File: config.mk
export PLATFORM = ihp-sg13g2
export DESIGN_NAME = imem_load_ctrl_flat
export DESIGN_NICKNAME = d
export VERILOG_FILES = /design/src/rtl/imem_load_ctrl_pkg.sv /design/src/rtl/imem_load_ctrl_if.sv /design/src/rtl/imem_load_ctrl_uart_word_packer.sv /design/src/rtl/imem_load_ctrl.sv /design/src/flat_wrapper.sv
export SDC_FILE = /design/constraint.sdc
export NUM_CORES = 1
export LEC_CHECK = 0
export ABC_AREA = 1
export BUFFER_PORTS_ARGS = -buffer_cell sg13g2_buf_2
export CORE_ASPECT_RATIO = 1.5
export CORE_UTILIZATION = 40
export DETAILED_ROUTE_END_ITERATION = 10
export PLACE_DENSITY = 0.72
export SYNTH_ARGS = -nofsm -noshare
export SYNTH_HDL_FRONTEND = slang
export SYNTH_SLANG_ARGS = --single-unit
File: constraint.sdc
create_clock -name clk -period 2.8 [get_ports clk]
set_clock_uncertainty 0.15 [all_clocks]
set_input_delay 0.14 -clock clk [delete_from_list [all_inputs] [get_ports clk]]
set_output_delay 0.14 -clock clk [all_outputs]
set_load 0.1 [all_outputs]
File: src/rtl/imem_load_ctrl_pkg.sv
`default_nettype none
// ============================================================================
// Module      : imem_load_ctrl_pkg
// Description : Shared types for the UART boot loader and its consumers
//               (state encoding, header size, memory write bundle).
// Revision    : 1.0 - initial release
// ============================================================================
package imem_load_ctrl_pkg;

  // Loader state encoding, explicit 3-bit width.
  typedef enum logic [2:0] {
    ST_IDLE = 3'd0,
    ST_RUN  = 3'd1,
    ST_HDR0 = 3'd2,
    ST_HDR1 = 3'd3,
    ST_DATA = 3'd4,
    ST_DONE = 3'd5,
    ST_ERR  = 3'd6
  } type_ldr_state_e;

  // The stream starts with a little-endian 16-bit word count.
  localparam int LDR_HDR_BYTES = 2;

  // One write bundle so imem and fetch consume a single signal.
  typedef struct packed {
    logic        we;
    logic [15:0] waddr;
    logic [31:0] wdata;
  } type_ldr2imem_s;

  // A load is in flight while the header or payload is being received.
  function automatic logic ldr_is_busy(input type_ldr_state_e s);
    return (s == ST_HDR0) || (s == ST_HDR1) || (s == ST_DATA);
  endfunction

endpackage
`default_nettype wire

File: src/rtl/imem_load_ctrl_if.sv
`default_nettype none
// ============================================================================
// Module      : imem_load_ctrl_if
// Description : Bundle of loader control, UART byte stream and
//               instruction-memory write signals.
// Revision    : 1.0 - initial release
// ============================================================================
interface imem_load_ctrl_if #(
  parameter int BUS_WIDTH = 32,
  parameter int ADDR      = 10
);
  logic                 load_req;
  logic                 rx_valid;
  logic [7:0]           rx_data;
  logic                 imem_we;
  logic [ADDR-3:0]      imem_waddr;
  logic [BUS_WIDTH-1:0] imem_wdata;
  logic                 core_rst;
  logic                 load_busy;
  logic                 load_err;
  logic [15:0]          words_loaded;

  // Side that issues load requests and supplies UART bytes.
  modport master (
    output load_req, rx_valid, rx_data,
    input  imem_we, imem_waddr, imem_wdata, core_rst, load_busy, load_err, words_loaded
  );

  // Loader controller side.
  modport slave (
    input  load_req, rx_valid, rx_data,
    output imem_we, imem_waddr, imem_wdata, core_rst, load_busy, load_err, words_loaded
  );
endinterface
`default_nettype wire

File: src/rtl/imem_load_ctrl_uart_word_packer.sv
`default_nettype none
// ============================================================================
// Module      : uart_word_packer
// Description : Packs UART bytes, least-significant first, into 32-bit words.
//               The word strobe is combinational on the fourth byte; the
//               caller registers it.
// Revision    : 1.0 - initial release
// ============================================================================
module uart_word_packer (
  input  wire logic        clk,
  input  wire logic        rst,
  input  wire logic        clr,
  input  wire logic        byte_valid,
  input  wire logic [7:0]  byte_data,
  output logic             word_valid,
  output logic [31:0]      word_data
);

  logic [1:0]  r_idx;
  logic [23:0] r_buf;

  // Byte index and shift buffer; newest byte enters at the top.
  always_ff @(posedge clk or posedge rst) begin
    if (rst) begin
      r_idx <= 2'd0;
      r_buf <= 24'd0;
    end else if (clr) begin
      r_idx <= 2'd0;
    end else if (byte_valid) begin
      r_idx <= r_idx + 2'd1;
      r_buf <= {byte_data, r_buf[23:8]};
    end
  end

  // After three bytes the buffer holds {b2,b1,b0}; the fourth completes it.
  always_comb begin
    word_valid = byte_valid && !clr && (r_idx == 2'd3);
    word_data  = {byte_data, r_buf};
  end

endmodule
`default_nettype wire

File: src/rtl/imem_load_ctrl.sv
`default_nettype none
// ============================================================================
// Module      : imem_load_ctrl
// Description : UART boot loader. Parses a length-prefixed byte stream,
//               writes packed words to instruction memory from address 0 and
//               holds the core in reset until the load finishes.
// Revision    : 1.0 - initial release
// ============================================================================
module imem_load_ctrl
  import imem_load_ctrl_pkg::*;
#(
  parameter int BUS_WIDTH      = 32,
  parameter int ADDR           = 10,
  parameter int TIMEOUT_CYCLES = 1_000_000,
  parameter bit BOOT_RUN       = 1'b1
) (
  input wire logic         clk,
  input wire logic         rst,
  imem_load_ctrl_if.slave  bus
);

  localparam int              c_HDR_BITS   = LDR_HDR_BYTES * 8;
  localparam logic [16:0]     c_WORDS_MAX  = 17'(1 << (ADDR - 2));
  localparam int              c_IDLE_W     = $clog2(TIMEOUT_CYCLES) + 1;
  localparam logic [c_IDLE_W-1:0] c_IDLE_LAST = c_IDLE_W'(TIMEOUT_CYCLES - 1);
  localparam type_ldr_state_e c_RST_STATE  = BOOT_RUN ? ST_RUN : ST_IDLE;

  type_ldr_state_e       r_state;
  type_ldr_state_e       w_next;
  logic [c_HDR_BITS-1:0] r_n;
  logic [15:0]           r_words;
  logic [c_IDLE_W-1:0]   r_idle;
  type_ldr2imem_s        r_wr;
  logic                  r_core_rst;
  logic                  r_busy;
  logic                  r_err;

  logic                  w_in_load;
  logic                  w_accept_req;
  logic                  w_byte;
  logic                  w_timeout;
  logic [15:0]           w_hdr_n;
  logic                  w_word_valid;
  logic [31:0]           w_word_data;

  // Event decode: a request beats a byte, a byte beats the timeout.
  always_comb begin
    w_in_load    = ldr_is_busy(r_state);
    w_accept_req = bus.load_req && (r_state != ST_DONE);
    w_byte       = w_in_load && bus.rx_valid && !bus.load_req;
    w_timeout    = w_in_load && !bus.rx_valid && !bus.load_req && (r_idle == c_IDLE_LAST);
    w_hdr_n      = {bus.rx_data, r_n[7:0]};
  end

  uart_word_packer u_packer (
    .clk        (clk),
    .rst        (rst),
    .clr        (w_accept_req),
    .byte_valid (w_byte && (r_state == ST_DATA)),
    .byte_data  (bus.rx_data),
    .word_valid (w_word_valid),
    .word_data  (w_word_data)
  );

  // Next-state selection.
  always_comb begin
    w_next = r_state;
    case (r_state)
      ST_IDLE, ST_RUN, ST_ERR: if (w_accept_req) w_next = ST_HDR0;
      ST_HDR0: begin
        if (w_accept_req)   w_next = ST_HDR0;
        else if (w_byte)    w_next = ST_HDR1;
        else if (w_timeout) w_next = ST_ERR;
      end
      ST_HDR1: begin
        if (w_accept_req) begin
          w_next = ST_HDR0;
        end else if (w_byte) begin
          if (w_hdr_n == 16'd0)                    w_next = ST_DONE;
          else if ({1'b0, w_hdr_n} > c_WORDS_MAX)  w_next = ST_ERR;
          else                                     w_next = ST_DATA;
        end else if (w_timeout) begin
          w_next = ST_ERR;
        end
      end
      ST_DATA: begin
        if (w_accept_req)                                   w_next = ST_HDR0;
        else if (w_word_valid && (r_words + 16'd1 == r_n))  w_next = ST_DONE;
        else if (w_timeout)                                 w_next = ST_ERR;
      end
      ST_DONE: w_next = ST_RUN;
      default: w_next = c_RST_STATE;
    endcase
  end

  // State, counters and registered outputs (decoded from the next state).
  always_ff @(posedge clk or posedge rst) begin
    if (rst) begin
      r_state    <= c_RST_STATE;
      r_n        <= '0;
      r_words    <= 16'd0;
      r_idle     <= '0;
      r_wr       <= '0;
      r_core_rst <= !BOOT_RUN;
      r_busy     <= 1'b0;
      r_err      <= 1'b0;
    end else begin
      r_state    <= w_next;
      r_core_rst <= (w_next != ST_RUN);
      r_busy     <= ldr_is_busy(w_next);
      r_err      <= (w_next == ST_ERR);
      r_wr.we    <= 1'b0;
      if (w_accept_req) begin
        r_words <= 16'd0;
        r_idle  <= '0;
      end else if (w_in_load) begin
        r_idle <= bus.rx_valid ? '0 : r_idle + 1'b1;
        if (w_byte && (r_state == ST_HDR0)) r_n[7:0]  <= bus.rx_data;
        if (w_byte && (r_state == ST_HDR1)) r_n[15:8] <= bus.rx_data;
        if (w_word_valid) begin
          r_wr.we    <= 1'b1;
          r_wr.waddr <= r_words;
          r_wr.wdata <= w_word_data;
          r_words    <= r_words + 16'd1;
        end
      end
    end
  end

  assign bus.imem_we      = r_wr.we;
  assign bus.imem_waddr   = (ADDR - 2)'(r_wr.waddr);
  assign bus.imem_wdata   = BUS_WIDTH'(r_wr.wdata);
  assign bus.core_rst     = r_core_rst;
  assign bus.load_busy    = r_busy;
  assign bus.load_err     = r_err;
  assign bus.words_loaded = r_words;

endmodule
`default_nettype wire

File: src/flat_wrapper.sv
// flat-port wrapper written by rule: the top's interface ports become plain ports
module imem_load_ctrl_flat import imem_load_ctrl_pkg::*;
#(
  parameter int BUS_WIDTH      = 32,
  parameter int ADDR           = 10,
  parameter int TIMEOUT_CYCLES = 1_000_000,
  parameter bit BOOT_RUN       = 1'b1
)
  (clk, rst, bus_load_req, bus_rx_valid, bus_rx_data, bus_imem_we, bus_imem_waddr, bus_imem_wdata, bus_core_rst, bus_load_busy, bus_load_err, bus_words_loaded);
  imem_load_ctrl_if #(.BUS_WIDTH(BUS_WIDTH), .ADDR(ADDR)) bus_i ();
  input wire logic clk;
  input wire logic rst;
  input wire logic [$bits(bus_i.load_req)-1:0] bus_load_req;
  input wire logic [$bits(bus_i.rx_valid)-1:0] bus_rx_valid;
  input wire logic [$bits(bus_i.rx_data)-1:0] bus_rx_data;
  output wire logic [$bits(bus_i.imem_we)-1:0] bus_imem_we;
  output wire logic [$bits(bus_i.imem_waddr)-1:0] bus_imem_waddr;
  output wire logic [$bits(bus_i.imem_wdata)-1:0] bus_imem_wdata;
  output wire logic [$bits(bus_i.core_rst)-1:0] bus_core_rst;
  output wire logic [$bits(bus_i.load_busy)-1:0] bus_load_busy;
  output wire logic [$bits(bus_i.load_err)-1:0] bus_load_err;
  output wire logic [$bits(bus_i.words_loaded)-1:0] bus_words_loaded;
  assign bus_i.load_req = bus_load_req;
  assign bus_i.rx_valid = bus_rx_valid;
  assign bus_i.rx_data = bus_rx_data;
  assign bus_imem_we = bus_i.imem_we;
  assign bus_imem_waddr = bus_i.imem_waddr;
  assign bus_imem_wdata = bus_i.imem_wdata;
  assign bus_core_rst = bus_i.core_rst;
  assign bus_load_busy = bus_i.load_busy;
  assign bus_load_err = bus_i.load_err;
  assign bus_words_loaded = bus_i.words_loaded;
  imem_load_ctrl #(.BUS_WIDTH(BUS_WIDTH), .ADDR(ADDR), .TIMEOUT_CYCLES(TIMEOUT_CYCLES), .BOOT_RUN(BOOT_RUN)) u_core (.clk(clk), .rst(rst), .bus(bus_i));
endmodule
Word level (Yosys, flattened, before mapping)

Cells that the tools add are included.

Register bits after elaboration: 134
Output and inout port bits: 60

Add/subtract/negate cells: 3
$lt $le $gt $ge: 1
Eq/ne operators: 14
Mux-type cells: 22
Bitwise gates (word level): 1
Reductions and logical operators: 30

Operator list:

| kind                                                                  | number |
|---|---|
| 49-bit 2-to-1 mux                                                     | 3 |
| 21-bit 2-to-1 mux                                                     | 3 |
| 16-bit 2-to-1 mux                                                     | 3 |
| 3-bit 2-to-1 mux                                                      | 9 |
| 21-bit by 1-bit adder with 21-bit output, second input constant       | 1 |
| 21-bit by 20-bit == test with 1-bit output, second input constant     | 1 |
| 16-bit by 1-bit adder with 16-bit output, second input constant       | 1 |
| 16-bit == test                                                        | 1 |
| 16-bit by 9-bit > comparator with 1-bit output, second input constant | 1 |
| 16-bit logical NOT                                                    | 1 |
| 3-bit by 2-bit == test with 1-bit output, second input constant       | 4 |
| 3-bit == test, second input constant                                  | 4 |
| 1-bit logical AND                                                     | 12 |
| 3-bit case mux with 4 select lines                                    | 1 |
| 3-bit AND reduction                                                   | 3 |
| 2-bit 2-to-1 mux                                                      | 3 |
| 2-bit nonzero test                                                    | 3 |
| 1-bit logical OR                                                      | 4 |
| 2-bit AND reduction                                                   | 2 |
| 3-bit by 1-bit == test with 1-bit output, second input constant       | 1 |
| 1-bit logical NOT                                                     | 3 |
| 3-bit logical NOT                                                     | 1 |
| 3-bit by 1-bit != test with 1-bit output, second input constant       | 1 |
| 3-bit != test, second input constant                                  | 1 |
| other kinds (4)                                                       | 4 |

Logic depth before layout (Yosys ltp)

Gate-level depths: netlist of the first run.

Word-level depth: 15
Gate-level depth with buffers: 19
Mapped depth without buffers: 19

By module

From an unflattened synthesis of the first run, not the netlist that was laid out.

Cells, all modules: 655
Area total of the unflattened synthesis: 10790.2 µm²

Modules (own cells, without submodules):

| module           | times used | cells each | area each (µm²) | sequential area each (µm²) |
|---|---|---|---|---|
| imem_load_ctrl   | 1          | 537        | 8749.0          | 4898.9 |
| uart_word_packer | 1          | 118        | 2041.2          | 1273.7 |

Worst setup path after synthesis of the first run

Ideal clock, no wire load.

Path type: reg2reg
Start: reg u_core.r_words[0] (netlist: u_core.bus.words_loaded[0])
End: reg u_core.r_busy (netlist: u_core.bus.load_busy)
Data arrival time: 2119 ps
Setup slack: 410 ps
Stages on the path, launching flop included: 15
Path buffers: 0
Clock period less this slack: 2390 ps
Path through: dfrbpq_1 > nand2_2 > nor3_2 > nand4_1 > nor3_2 > nand4_1 > nor2_2 > nand3_1 > nand2_2 > nand3_1 > nand2_1 > nand3_1 > nand3_1 > nand2_1 > nand2_2

Cells in the longest elaborated chain, start to end: 9

Ends and longest elaborated chain:

| element                                    | RTL line                 | text |
|---|---|---|
| start, declared                            | imem_load_ctrl.sv:31     | `logic [15:0] r_words;` |
| start signal, assigned                     | imem_load_ctrl.sv:124    | `r_words <= r_words + 16'd1;` |
| 16-bit by 1-bit adder with 16-bit output * | imem_load_ctrl.sv:88     | `else if (w_word_valid && (r_words + 16'd1 == r_n)) w_next = ST_DONE;` |
| 16-bit == test *                           | imem_load_ctrl.sv:88     |  |
| 1-bit logical AND *                        | imem_load_ctrl.sv:88     |  |
| 3-bit 2-to-1 mux *                         | imem_load_ctrl.sv:88     |  |
| 3-bit 2-to-1 mux *                         | imem_load_ctrl.sv:87     | `if (w_accept_req) w_next = ST_HDR0;` |
| 3-bit case mux with 4 select lines *       | imem_load_ctrl.sv:68     | `case (r_state)` |
| 3-bit by 2-bit == test with 1-bit output   | imem_load_ctrl_pkg.sv:33 | `return (s == ST_HDR0) \|\| (s == ST_HDR1) \|\| (s == ST_DATA);` |
| 1-bit logical OR                           | imem_load_ctrl_pkg.sv:33 |  |
| 1-bit logical OR *                         | imem_load_ctrl_pkg.sv:33 |  |
| end signal, assigned                       | imem_load_ctrl.sv:110    | `r_busy <= ldr_is_busy(w_next);` |
| end, declared                              | imem_load_ctrl.sv:35     | `logic r_busy;` |

Every way passes the cells marked *; elsewhere a longest branch is shown, timed or not.
A chain may end at the register's enable or synchronous reset.

Worst setup path after layout of the first run

Start: reg u_core.r_state[1]
End: reg u_core.r_wr, in the netlist u_core.bus.imem_wdata[3]

Cells in the longest elaborated chain, start to end: 9

Ends and longest elaborated chain:

| element                                  | RTL line                              | text |
|---|---|---|
| start, declared                          | imem_load_ctrl.sv:28                  | `type_ldr_state_e r_state;` |
| start signal, assigned                   | imem_load_ctrl.sv:99                  | `r_state <= c_RST_STATE;` |
| start signal, assigned                   | imem_load_ctrl.sv:108                 | `r_state <= w_next;` |
| 3-bit by 2-bit == test with 1-bit output | imem_load_ctrl_pkg.sv:33              |  |
| 1-bit logical OR (2 in a row)            | imem_load_ctrl_pkg.sv:33              |  |
| 1-bit logical AND (2 in a row)           | imem_load_ctrl.sv:50                  | `w_byte = w_in_load && bus.rx_valid && !bus.load_req;` |
| 1-bit logical AND                        | imem_load_ctrl.sv:59                  | `.byte_valid (w_byte && (r_state == ST_DATA)),` |
| 1-bit logical AND (2 in a row)           | imem_load_ctrl_uart_word_packer.sv:37 | `word_valid = byte_valid && !clr && (r_idx == 2'd3);` |
| 3-bit AND reduction (no source line) *   | -                                     |  |
| end, declared                            | imem_load_ctrl.sv:33                  | `type_ldr2imem_s r_wr;` |

Marks and branches as above.

==> run metrics, run 1 <==
outcome=finished, violations left; failing checks=negative hold slack, max-fanout violations; critical path type=reg2reg; Peak supply drop=0.005352 V; Crit-path slowest cell=dfrbpq_1; CORE AREA=25,080 µm²; worst path cell trace=inv_1 -> nor2_1 -> inv_1 -> nand2_2 -> and2_1 -> inv_1 -> nor2_1 -> inv_1 -> nor2_2 -> nand2_1 -> nor2_1 -> buf_1 -> buf_1 -> buf_1 -> buf_1 -> nor2_1 -> a21oi_1; hold crit path type=in2async; min cycle time layout=between 2000 and 2500 ps; register area=6173 µm²; unrepaired setup endpoints after global routing=false; CTS tree=done; largest net degree at the start of global routing=17; top post-synthesis cells by count=126 x dfrbpq_1, 93 x nor2_1, 77 x inv_1; required time worst endpoint=approximately 2900 ps; Mean Syn Cell Area=between 15 and 20 µm²; first-pass GRT wire length=between 30 and 40 mm; drt first pass iters=4; Final nets=slightly below 800; GPL Wtd Cong=about 0.46; pre-CTS setup slack=about 430 ps; cell with the most instances after synthesis=dfrbpq_1; Crit. End Element=flip-flop; via count=approximately 4,500; worst path arrival time=between 2000 and 3000 ps; setup TNS=0 ps; First DRT Iteration DRCs=between 200 and 300; Worst-Skew Late Latency=370 ps; Syn. warnings=1; initial antenna violation count=0; Crit path max-delay family=buffers and inverters; final hold vios=1; # port buffers=between 70 and 80; Root Driver=buf_8; final setup margin=~400 ps; H-tree levels=5; clock-pin slew on the worst setup and hold paths=around 20 ps; Startpoint Class=flip-flop; Initial Utilization=40.76%; DP HPWL=around 14 mm; Slew Limit Fails=0; Routed Antenna Nets=0; Die Wd=~170 µm; Syn Nets=between 600 and 700; post-CTS setup buffers=0; max-fanout violation count=1; Site Rows=between 50 and 60; Achievable Freq=between 400 and 500 MHz; Post-Synthesis Cell Area=roughly 10,000 µm²; GRT Resource Usage Total=just under 7%; worst hold margin=-12.32 ps; Die Area=~38,000 µm²; total power=5.520 mW; clk sink count=approximately 130; WL per Instance=around 25 µm; GRT overflow=0; unique cell type count in the Yosys netlist=24; Most used DFF post-synth=dfrbpq_1; dominant cells by area after synthesis=dfrbpq_1 60%, nor2_1 6.6%, nand2_1 5.2%; WP buf/inv=8; Antenna diodes=0; DP Cell Count=slightly above 700; # IOs=72; setup violators final=0; worst-path fanout max=8; Area growth, synth to finish=24.64%; well tap count=0; top cell type's share of synthesized area=60.38%; CTS Buf Count=between 40 and 50; vias in the first global route=between 4,000 and 5,000; area of the multi-input gates=3471 µm²; worst-margin pin slew=~380 ps; Die H=230.8 µm; share of cells above drive strength 1=17.94%; PwrDens=about 430 nW/µm²; vias per cell=roughly 5.8; layout filler cell count=1,390; max-cap check violation count=0; Yosys top cell by area=dfrbpq_1; final worst-path cycle share=between 80% and 90%; Pleak=860.0 nW; Seq/Total Area, Yosys=roughly three fifths; Max Buffers Root-to-Sink=3; # DRC=0; final cell count without fillers=775; Synth Register Bits=126; headroom to the max-slew limit=a little over four fifths; Detailed Route WL=19.15 mm; Critical Path Max Stage Delay=approximately 200 ps; post-synthesis instance total=slightly above 600
[final timing paths]
kind,startpoint,end,slack [ps],cells after the start
min in group clk,bus_rx_valid,u_core.r_idle[0]$_DFFE_PP0P_,20,5
min,rst,u_core.bus.imem_wdata[28]$_DFFE_PP0P_,-10,2
min reg2reg,u_core.u_packer.r_buf[16]$_DFFE_PP0P_,u_core.u_packer.r_buf[8]$_DFFE_PP0P_,130,2
max reg2reg,u_core.r_state[1]$_DFF_PP0_,u_core.bus.imem_wdata[3]$_DFFE_PP0P_,390,17
max in group asynchronous,rst,u_core.u_packer.r_buf[15]$_DFFE_PP0P_,1820,5
max,u_core.r_state[1]$_DFF_PP0_,u_core.bus.imem_wdata[3]$_DFFE_PP0P_,390,17
[what timing repair did]
item	CTS	global route
hold buffers	9	0
hold endpoints to repair	36	0
gates resized for setup	0	0
[layer usage]
layer,routed length [µm],global-route usage [%]
Metal2,11380,18.78
Metal3,7370,9.637
Metal4,396,0.2170
Metal5,0,0
[cells in the final DEF, fill, tap and decap left out]
master	n
dfrbpq_1	126
nor2_1	93
inv_1	79
nand2_1	73
buf_2	72
o21ai_1	54
a21oi_1	52
buf_1	48
buf_8	33
nor3_1	30
xnor2_1	19
nand3_1	16
buf_16	16
nand2_2	9
nand4_1	9
nor4_1	9
dlygate4sd3_1	9
and2_1	5
nand2b_1	4
nor2_2	3
nor3_2	3
xor2_1	3
nor2b_1	3
inv_2	2
mux2_1	2
and3_1	1
a21o_1	1
nor4_2	1
[power by group]
group	internal, mW	switching [mW]
Sequential	2.67	0.0938
Clock	1.69	0.677
Combinational	0.148	0.237
[registers in the layout, summed over array words and instances (netlist names)]
signal / cells
u_core.bus.load_busy: 1
u_core.bus.core_rst: 1
u_core.bus.words_loaded: 16
u_core.bus.load_err: 1
u_core.bus.imem_we: 1
u_core.bus.imem_waddr: 8
u_core.u_packer.r_idx: 2
u_core.r_n: 16
u_core.r_idle: 21
u_core.r_state: 3
u_core.bus.imem_wdata: 32
u_core.u_packer.r_buf: 24
[cells by family after synthesis]
kind of cell,after synthesis,synth area share [%]
DFF,126,60.38
xor gates and xnor gates,22,3.124
AOI/OAI and AO/OA,107,9.531
buffers and inverters,99,5.662
and+or+nand+nor,259,20.94
muxes,2,0.3550
[metrics by stage]
step | util, % | hold slack [ps] | cell area [µm²]
2_1_floorplan | - | 89.39 | 10220
3_3_place_gp | 44.15 | 122.1 | 11070
3_5_place_dp | 44.18 | 125.1 | 11080
4_1_cts | 50.81 | 0.03061 | 12740
5_1_grt | 50.81 | 7.244 | 12740
6_report | 50.81 | -12.32 | 12740
[final cells by class]
type,instances,share of cell area (%)
clock inverters,2,0.08545
clock buffers,49,11.81
multi-input cells,390,27.24
repair buffers,129,9.015
inverters,79,3.404
flip-flops and latches,126,48.45
(Power assumes the default switching activity.)
==> inputs of run 2 (changes only) <==
--- a/config.mk
+++ b/config.mk
@@ -10,7 +10,8 @@
 export CORE_ASPECT_RATIO = 1.5
 export CORE_UTILIZATION = 40
 export DETAILED_ROUTE_END_ITERATION = 10
-export PLACE_DENSITY = 0.72
+export PLACE_DENSITY = 0.7
+export REMOVE_ABC_BUFFERS = 1
 export SYNTH_ARGS = -nofsm -noshare
 export SYNTH_HDL_FRONTEND = slang
 export SYNTH_SLANG_ARGS = --single-unit
==> constraint.sdc (replaced) <==
create_clock -name clk -period 2.4 [get_ports clk]
set_clock_uncertainty 0.15 [all_clocks]
set_input_delay 0.12 -clock clk [delete_from_list [all_inputs] [get_ports clk]]
set_output_delay 0.12 -clock clk [all_outputs]
set_load 0.1 [all_outputs]
==> run 2 against run 1 <==
  * The run ends with max-fanout violations unresolved
  * Count of clock-buffer cells in the layout did not move
  * Clock power rose by 16%
  * Total power rose by 17%
  * Core utilization rose by 0.38 points
  * Non-clock buffer count rose by 9
  * Sequential share of layout area fell by 0.36 points
  * Register-to-register slack got worse by 220 ps
  * Global-route usage fell by 0.15 points
  * Maximum frequency rose by 8.1%
  * Critical path type unchanged
  * Highest routed layer unchanged
==> run metrics, run 2 (same netlist as run 1, synthesis figures left out) <==
# DRC=0; CORE AREA=about 25,000 µm²; most common cell after layout, fill and taps aside=dfrbpq_1; # port buffers=71; outcome=finished, violations left; total power=6.438 mW; Initial Utilization=just over 40%; clock-pin slew on the worst setup and hold paths=roughly 30 ps; final worst-path cycle share=between 90% and 100%; DP HPWL=14.04 mm; worst-path fanout max=8; setup violators final=0; GRT Resource Usage Total=6.814%; Startpoint Class=flip-flop; Die Area=38,200 µm²; CTS Buf Count=between 40 and 50; worst-margin pin slew=401.5 ps; max reg flops=32; Root Driver=buf_8; final hold vios=0; via count=4,606; critical path type=reg2reg; final instance area=~13,000 µm²; Routed Antenna Nets=0; GPL Wtd Cong=approximately 0.47; WL Metal2=~11 mm; unrepaired setup endpoints after global routing=false; worst path cell trace=inv_1 -> nor2_1 -> inv_1 -> nand2_2 -> and2_1 -> inv_1 -> nor2_2 -> inv_1 -> nor2_2 -> nand2_1 -> nor2_1 -> buf_1 -> buf_1 -> buf_1 -> buf_1 -> nor2_1 -> a21oi_1; DP Cell Count=721; well tap count=0; first-pass GRT wire length=between 30 and 40 mm; failing checks=max-fanout violations; drt first pass iters=4; max-fanout violation count=1; Site Rows=51; Area growth, synth to finish=25.58%; Crit-path slowest cell=dfrbpq_1; Achievable Freq=448.2 MHz; # IOs=72; required time worst endpoint=2490 ps; Core Util, Final=approximately 51%; GRT overflow=0; vias per cell=between 5 and 6; clk sink count=between 100 and 150; PwrDens=between 500 and 600 nW/µm²; First DRT Iteration DRCs=~240; Die Wd=165.5 µm; Pleak=approximately 850 nW; max-cap check violation count=0; Final nets=~800; Detailed Route WL=18.89 mm; area of the multi-input gates=about 3500 µm²; layout filler cell count=1,406; largest net degree at the start of global routing=17; WP buf/inv=8; Crit. End Element=flip-flop; Metal4 WL=about 420 µm; headroom to the max-slew limit=a little over four fifths; vias in the first global route=about 4,800; Worst-Skew Late Latency=~370 ps; hold crit path type=in2async; min cycle time layout=between 2000 and 2500 ps; Crit path max-delay family=buffers and inverters; Slew Limit Fails=0; highest metal used=Metal4; WL per Instance=~24 µm; CTS tree=done; Peak supply drop=approximately 0.0094 V; worst path arrival time=2320 ps; routed wl Metal3=7.669 mm; Antenna diodes=0; initial antenna violation count=0; H-tree levels=5; Max Buffers Root-to-Sink=3; share of cells above drive strength 1=about 18%; register area=6173 µm²; commonest non-fill, non-tap cells in the layout=126 x dfrbpq_1, 92 x nor2_1, 79 x inv_1; final cell count without fillers=784; Critical Path Max Stage Delay=210 ps; Die H=roughly 230 µm; placed inst area=around 11,000 µm²
==> run 2: stage by stage <==
stage	setup slack, ps	hold slack [ps]	TNS, ps
final	168.7	131.9	0
after global routing	7.697	144.7	0
after CTS	92.09	127.2	0
after detailed placement	118.0	129.2	0
after global placement	195.3	126.2	0
after floorplan	-1800	69.39	-116160
==> run 2: cell type report <==
type	count	share of cell area (%)
flip-flops and latches	126	48.08
multi-input cells	390	27.12
clock buffers	49	11.72
repair buffers	138	9.611
inverters	79	3.378
clock inverters	2	0.08481
==> run 2: power by group <==
| part | internal, mW | total (mW) | switching, mW |
|---|---|---|---|
| Combinational | 0.174 | 0.455 | 0.281 |
| Sequential | 3.12 | 3.23 | 0.108 |
| Clock | 1.97 | 2.76 | 0.783 |
==> run 2: tightest hold or removal path, cell delays in order <==
cell and delay [ps]:
buf_2 60, inv_1 130, buf_1 200
==> run 2: path summary, 6_finish.rpt <==
check / from / to / slack, ps / cells past startpoint
setup / recovery: u_core.r_state[1]$_DFF_PP0_ / u_core.bus.imem_wdata[6]$_DFFE_PP0P_ / 170 / 17
hold / removal: rst / u_core.u_packer.r_buf[20]$_DFFE_PP0P_ / 130 / 3
setup reg to reg: u_core.r_state[1]$_DFF_PP0_ / u_core.bus.imem_wdata[6]$_DFFE_PP0P_ / 170 / 17
hold reg to reg: u_core.u_packer.r_buf[22]$_DFFE_PP0P_ / u_core.u_packer.r_buf[14]$_DFFE_PP0P_ / 130 / 2
max in group asynchronous: rst / u_core.bus.words_loaded[8]$_DFFE_PP0P_ / 1390 / 5
min in group clk: u_core.u_packer.r_buf[22]$_DFFE_PP0P_ / u_core.u_packer.r_buf[14]$_DFFE_PP0P_ / 130 / 2
==> run 2: metal layers <==
| layer | track usage (%) | vias up |
|---|---|---|
| Metal5 | 0 | - |
| Metal1 | - | 2441 |
| Metal2 | 17.78 | 2071 |
| Metal4 | 0.03427 | 0 |
| Metal3 | 10.07 | 94 |
==> run 2: repair_timing <==
item                       CTS  global route
hold endpoints to repair    36             0
setup buffers                0             2
gates resized for setup      0             4
hold buffers                10             0
setup endpoints to repair    0            22
==> inputs of run 3 (changes only) <==
--- a/config.mk
+++ b/config.mk
@@ -10,6 +10,7 @@
 export CORE_ASPECT_RATIO = 1.5
 export CORE_UTILIZATION = 40
 export DETAILED_ROUTE_END_ITERATION = 10
+export MAX_ROUTING_LAYER = Metal4
 export PLACE_DENSITY = 0.7
 export REMOVE_ABC_BUFFERS = 1
 export SYNTH_ARGS = -nofsm -noshare
==> run 3 against run 2 <==
  * The run still ends with max-fanout violations unresolved
  * Sequential cell count is the same
  * Clock power about the same
  * Cell area did not move
  * Count of clock-buffer cells in the layout stayed put
  * Sequential share of layout area unchanged
  * Core utilization did not move
  * Maximum frequency grew 0.14%
  * Largest cell class unchanged
==> run metrics, run 3 (same netlist as run 1, synthesis figures left out) <==
Achievable Freq=~450 MHz; Startpoint Class=flip-flop; failing checks=max-fanout violations; Die Wd=between 150 and 200 µm; final setup margin=roughly 170 ps; First DRT Iteration DRCs=about 240; WL Metal2=approximately 11 mm; Worst-Skew Late Latency=360 ps; Root Driver=buf_8; Antenna diodes=0; GRT Resource Usage Total=9.363%; H-tree levels=5; first-pass GRT wire length=slightly above 30 mm; share of cells above drive strength 1=18.37%; final cell count without fillers=between 700 and 800; headroom to the max-slew limit=between 80% and 90%; unrepaired setup endpoints after global routing=false; placed inst area=~11,000 µm²; critical path type=reg2reg; Max Buffers Root-to-Sink=3; Slew Limit Fails=0; Initial Utilization=40.76%; Detailed Route WL=about 19 mm; min cycle time layout=~2200 ps; WL per Instance=around 24 µm; worst-path fanout max=8; Pleak=between 800 and 900 nW; worst-margin pin slew=around 410 ps; # DRC=0; CTS Buf Count=49; largest net degree at the start of global routing=17; clock-pin slew on the worst setup and hold paths=about 30 ps; max-cap check violation count=0; layout filler cell count=1,406; Site Rows=between 50 and 60; Crit. End Element=flip-flop; DP Cell Count=~720; worst path arrival time=between 2000 and 2500 ps; initial antenna violation count=0; final hold vios=0; outcome=finished, violations left; hold crit path type=reg2reg; highest metal used=Metal4; required time worst endpoint=roughly 2500 ps; Metal4 WL=397 µm; # IOs=between 70 and 80; drt first pass iters=4; final instance area=~13,000 µm²; PwrDens=between 500 and 600 nW/µm²; commonest non-fill, non-tap cells in the layout=126 x dfrbpq_1, 92 x nor2_1, 79 x inv_1; clk sink count=~130; routed wl Metal3=~7.7 mm; via count=between 4,000 and 5,000; vias per cell=5.852; total power=6.435 mW; vias in the first global route=4,783; worst hold margin=between 100 and 150 ps; CTS tree=done; CORE AREA=between 20,000 and 30,000 µm²; # port buffers=71; GPL Wtd Cong=0.5764; Area growth, synth to finish=25.58%; Final nets=~800; pre-CTS setup slack=118.0 ps; most common cell after layout, fill and taps aside=dfrbpq_1; final worst-path cycle share=between 90% and 100%; max reg flops=32; setup TNS=0 ps; DP HPWL=around 14 mm; Routed Antenna Nets=0; max-fanout violation count=1; Die Area=~38,000 µm²; Peak supply drop=around 0.0094 V; Die H=around 230 µm; well tap count=0; setup violators final=0; GRT overflow=0; Core Util, Final=about half
[run 3: cell counts in the layout (fill, tap and decap cells not counted)]
Identical to the previous run, type by type.
[run 3: metal layers]
layer,up-vias,GRT usage [%]
Metal5,-,-
Metal4,0,0.03427
Metal3,79,10.06
Metal2,2071,17.84
Metal1,2438,-
[run 3: report_power, final]
part / switching (mW) / internal, mW / total, mW
registers: 0.106 / 3.12 / 3.22
logic: 0.280 / 0.174 / 0.454
clock network: 0.784 / 1.97 / 2.76
[run 3: path summary, 6_finish.rpt]
path                                                        from                                     end  slack (ps)  depth (start not counted)
max                                  u_core.r_state[1]$_DFF_PP0_    u_core.bus.imem_wdata[6]$_DFFE_PP0P_         170                         17
min                        u_core.u_packer.r_buf[22]$_DFFE_PP0P_   u_core.u_packer.r_buf[14]$_DFFE_PP0P_         130                          2
max reg2reg                          u_core.r_state[1]$_DFF_PP0_    u_core.bus.imem_wdata[6]$_DFFE_PP0P_         170                         17
min reg2reg                u_core.u_packer.r_buf[22]$_DFFE_PP0P_   u_core.u_packer.r_buf[14]$_DFFE_PP0P_         130                          2
max in group asynchronous                                    rst  u_core.bus.words_loaded[8]$_DFFE_PP0P_        1390                          5
min in group asynchronous                                    rst   u_core.u_packer.r_buf[20]$_DFFE_PP0P_         140                          3
[run 3: timing repair]
item / CTS / global route
endpoints found under the setup margin: 0 / 22
hold endpoints to repair: 36 / 0
hold buffers: 10 / 0
setup buffers: 0 / 2
resized for setup: 0 / 4
[run 3: cell type report]
class                   instances  area (µm²)  area share [%]
flip-flops and latches        126        6173           48.08
clock buffers                  49        1504           11.72
inverters                      79       433.6           3.378
multi-input cells             390        3482           27.12
clock inverters                 2       10.89         0.08481
repair buffers                138        1234           9.611
[run 3: worst max-delay path, stage by stage (launching register included)]
cell      delay, ps
dfrbpq_1        200
inv_1            60
nor2_1          100
inv_1           130
nand2_2          80
and2_1           90
inv_1            40
nor2_2          110
inv_1            70
nor2_2           60
nand2_1         100
nor2_1          100
buf_1           160
buf_1           150
buf_1           180
buf_1           170
nor2_1           70
a21oi_1          70
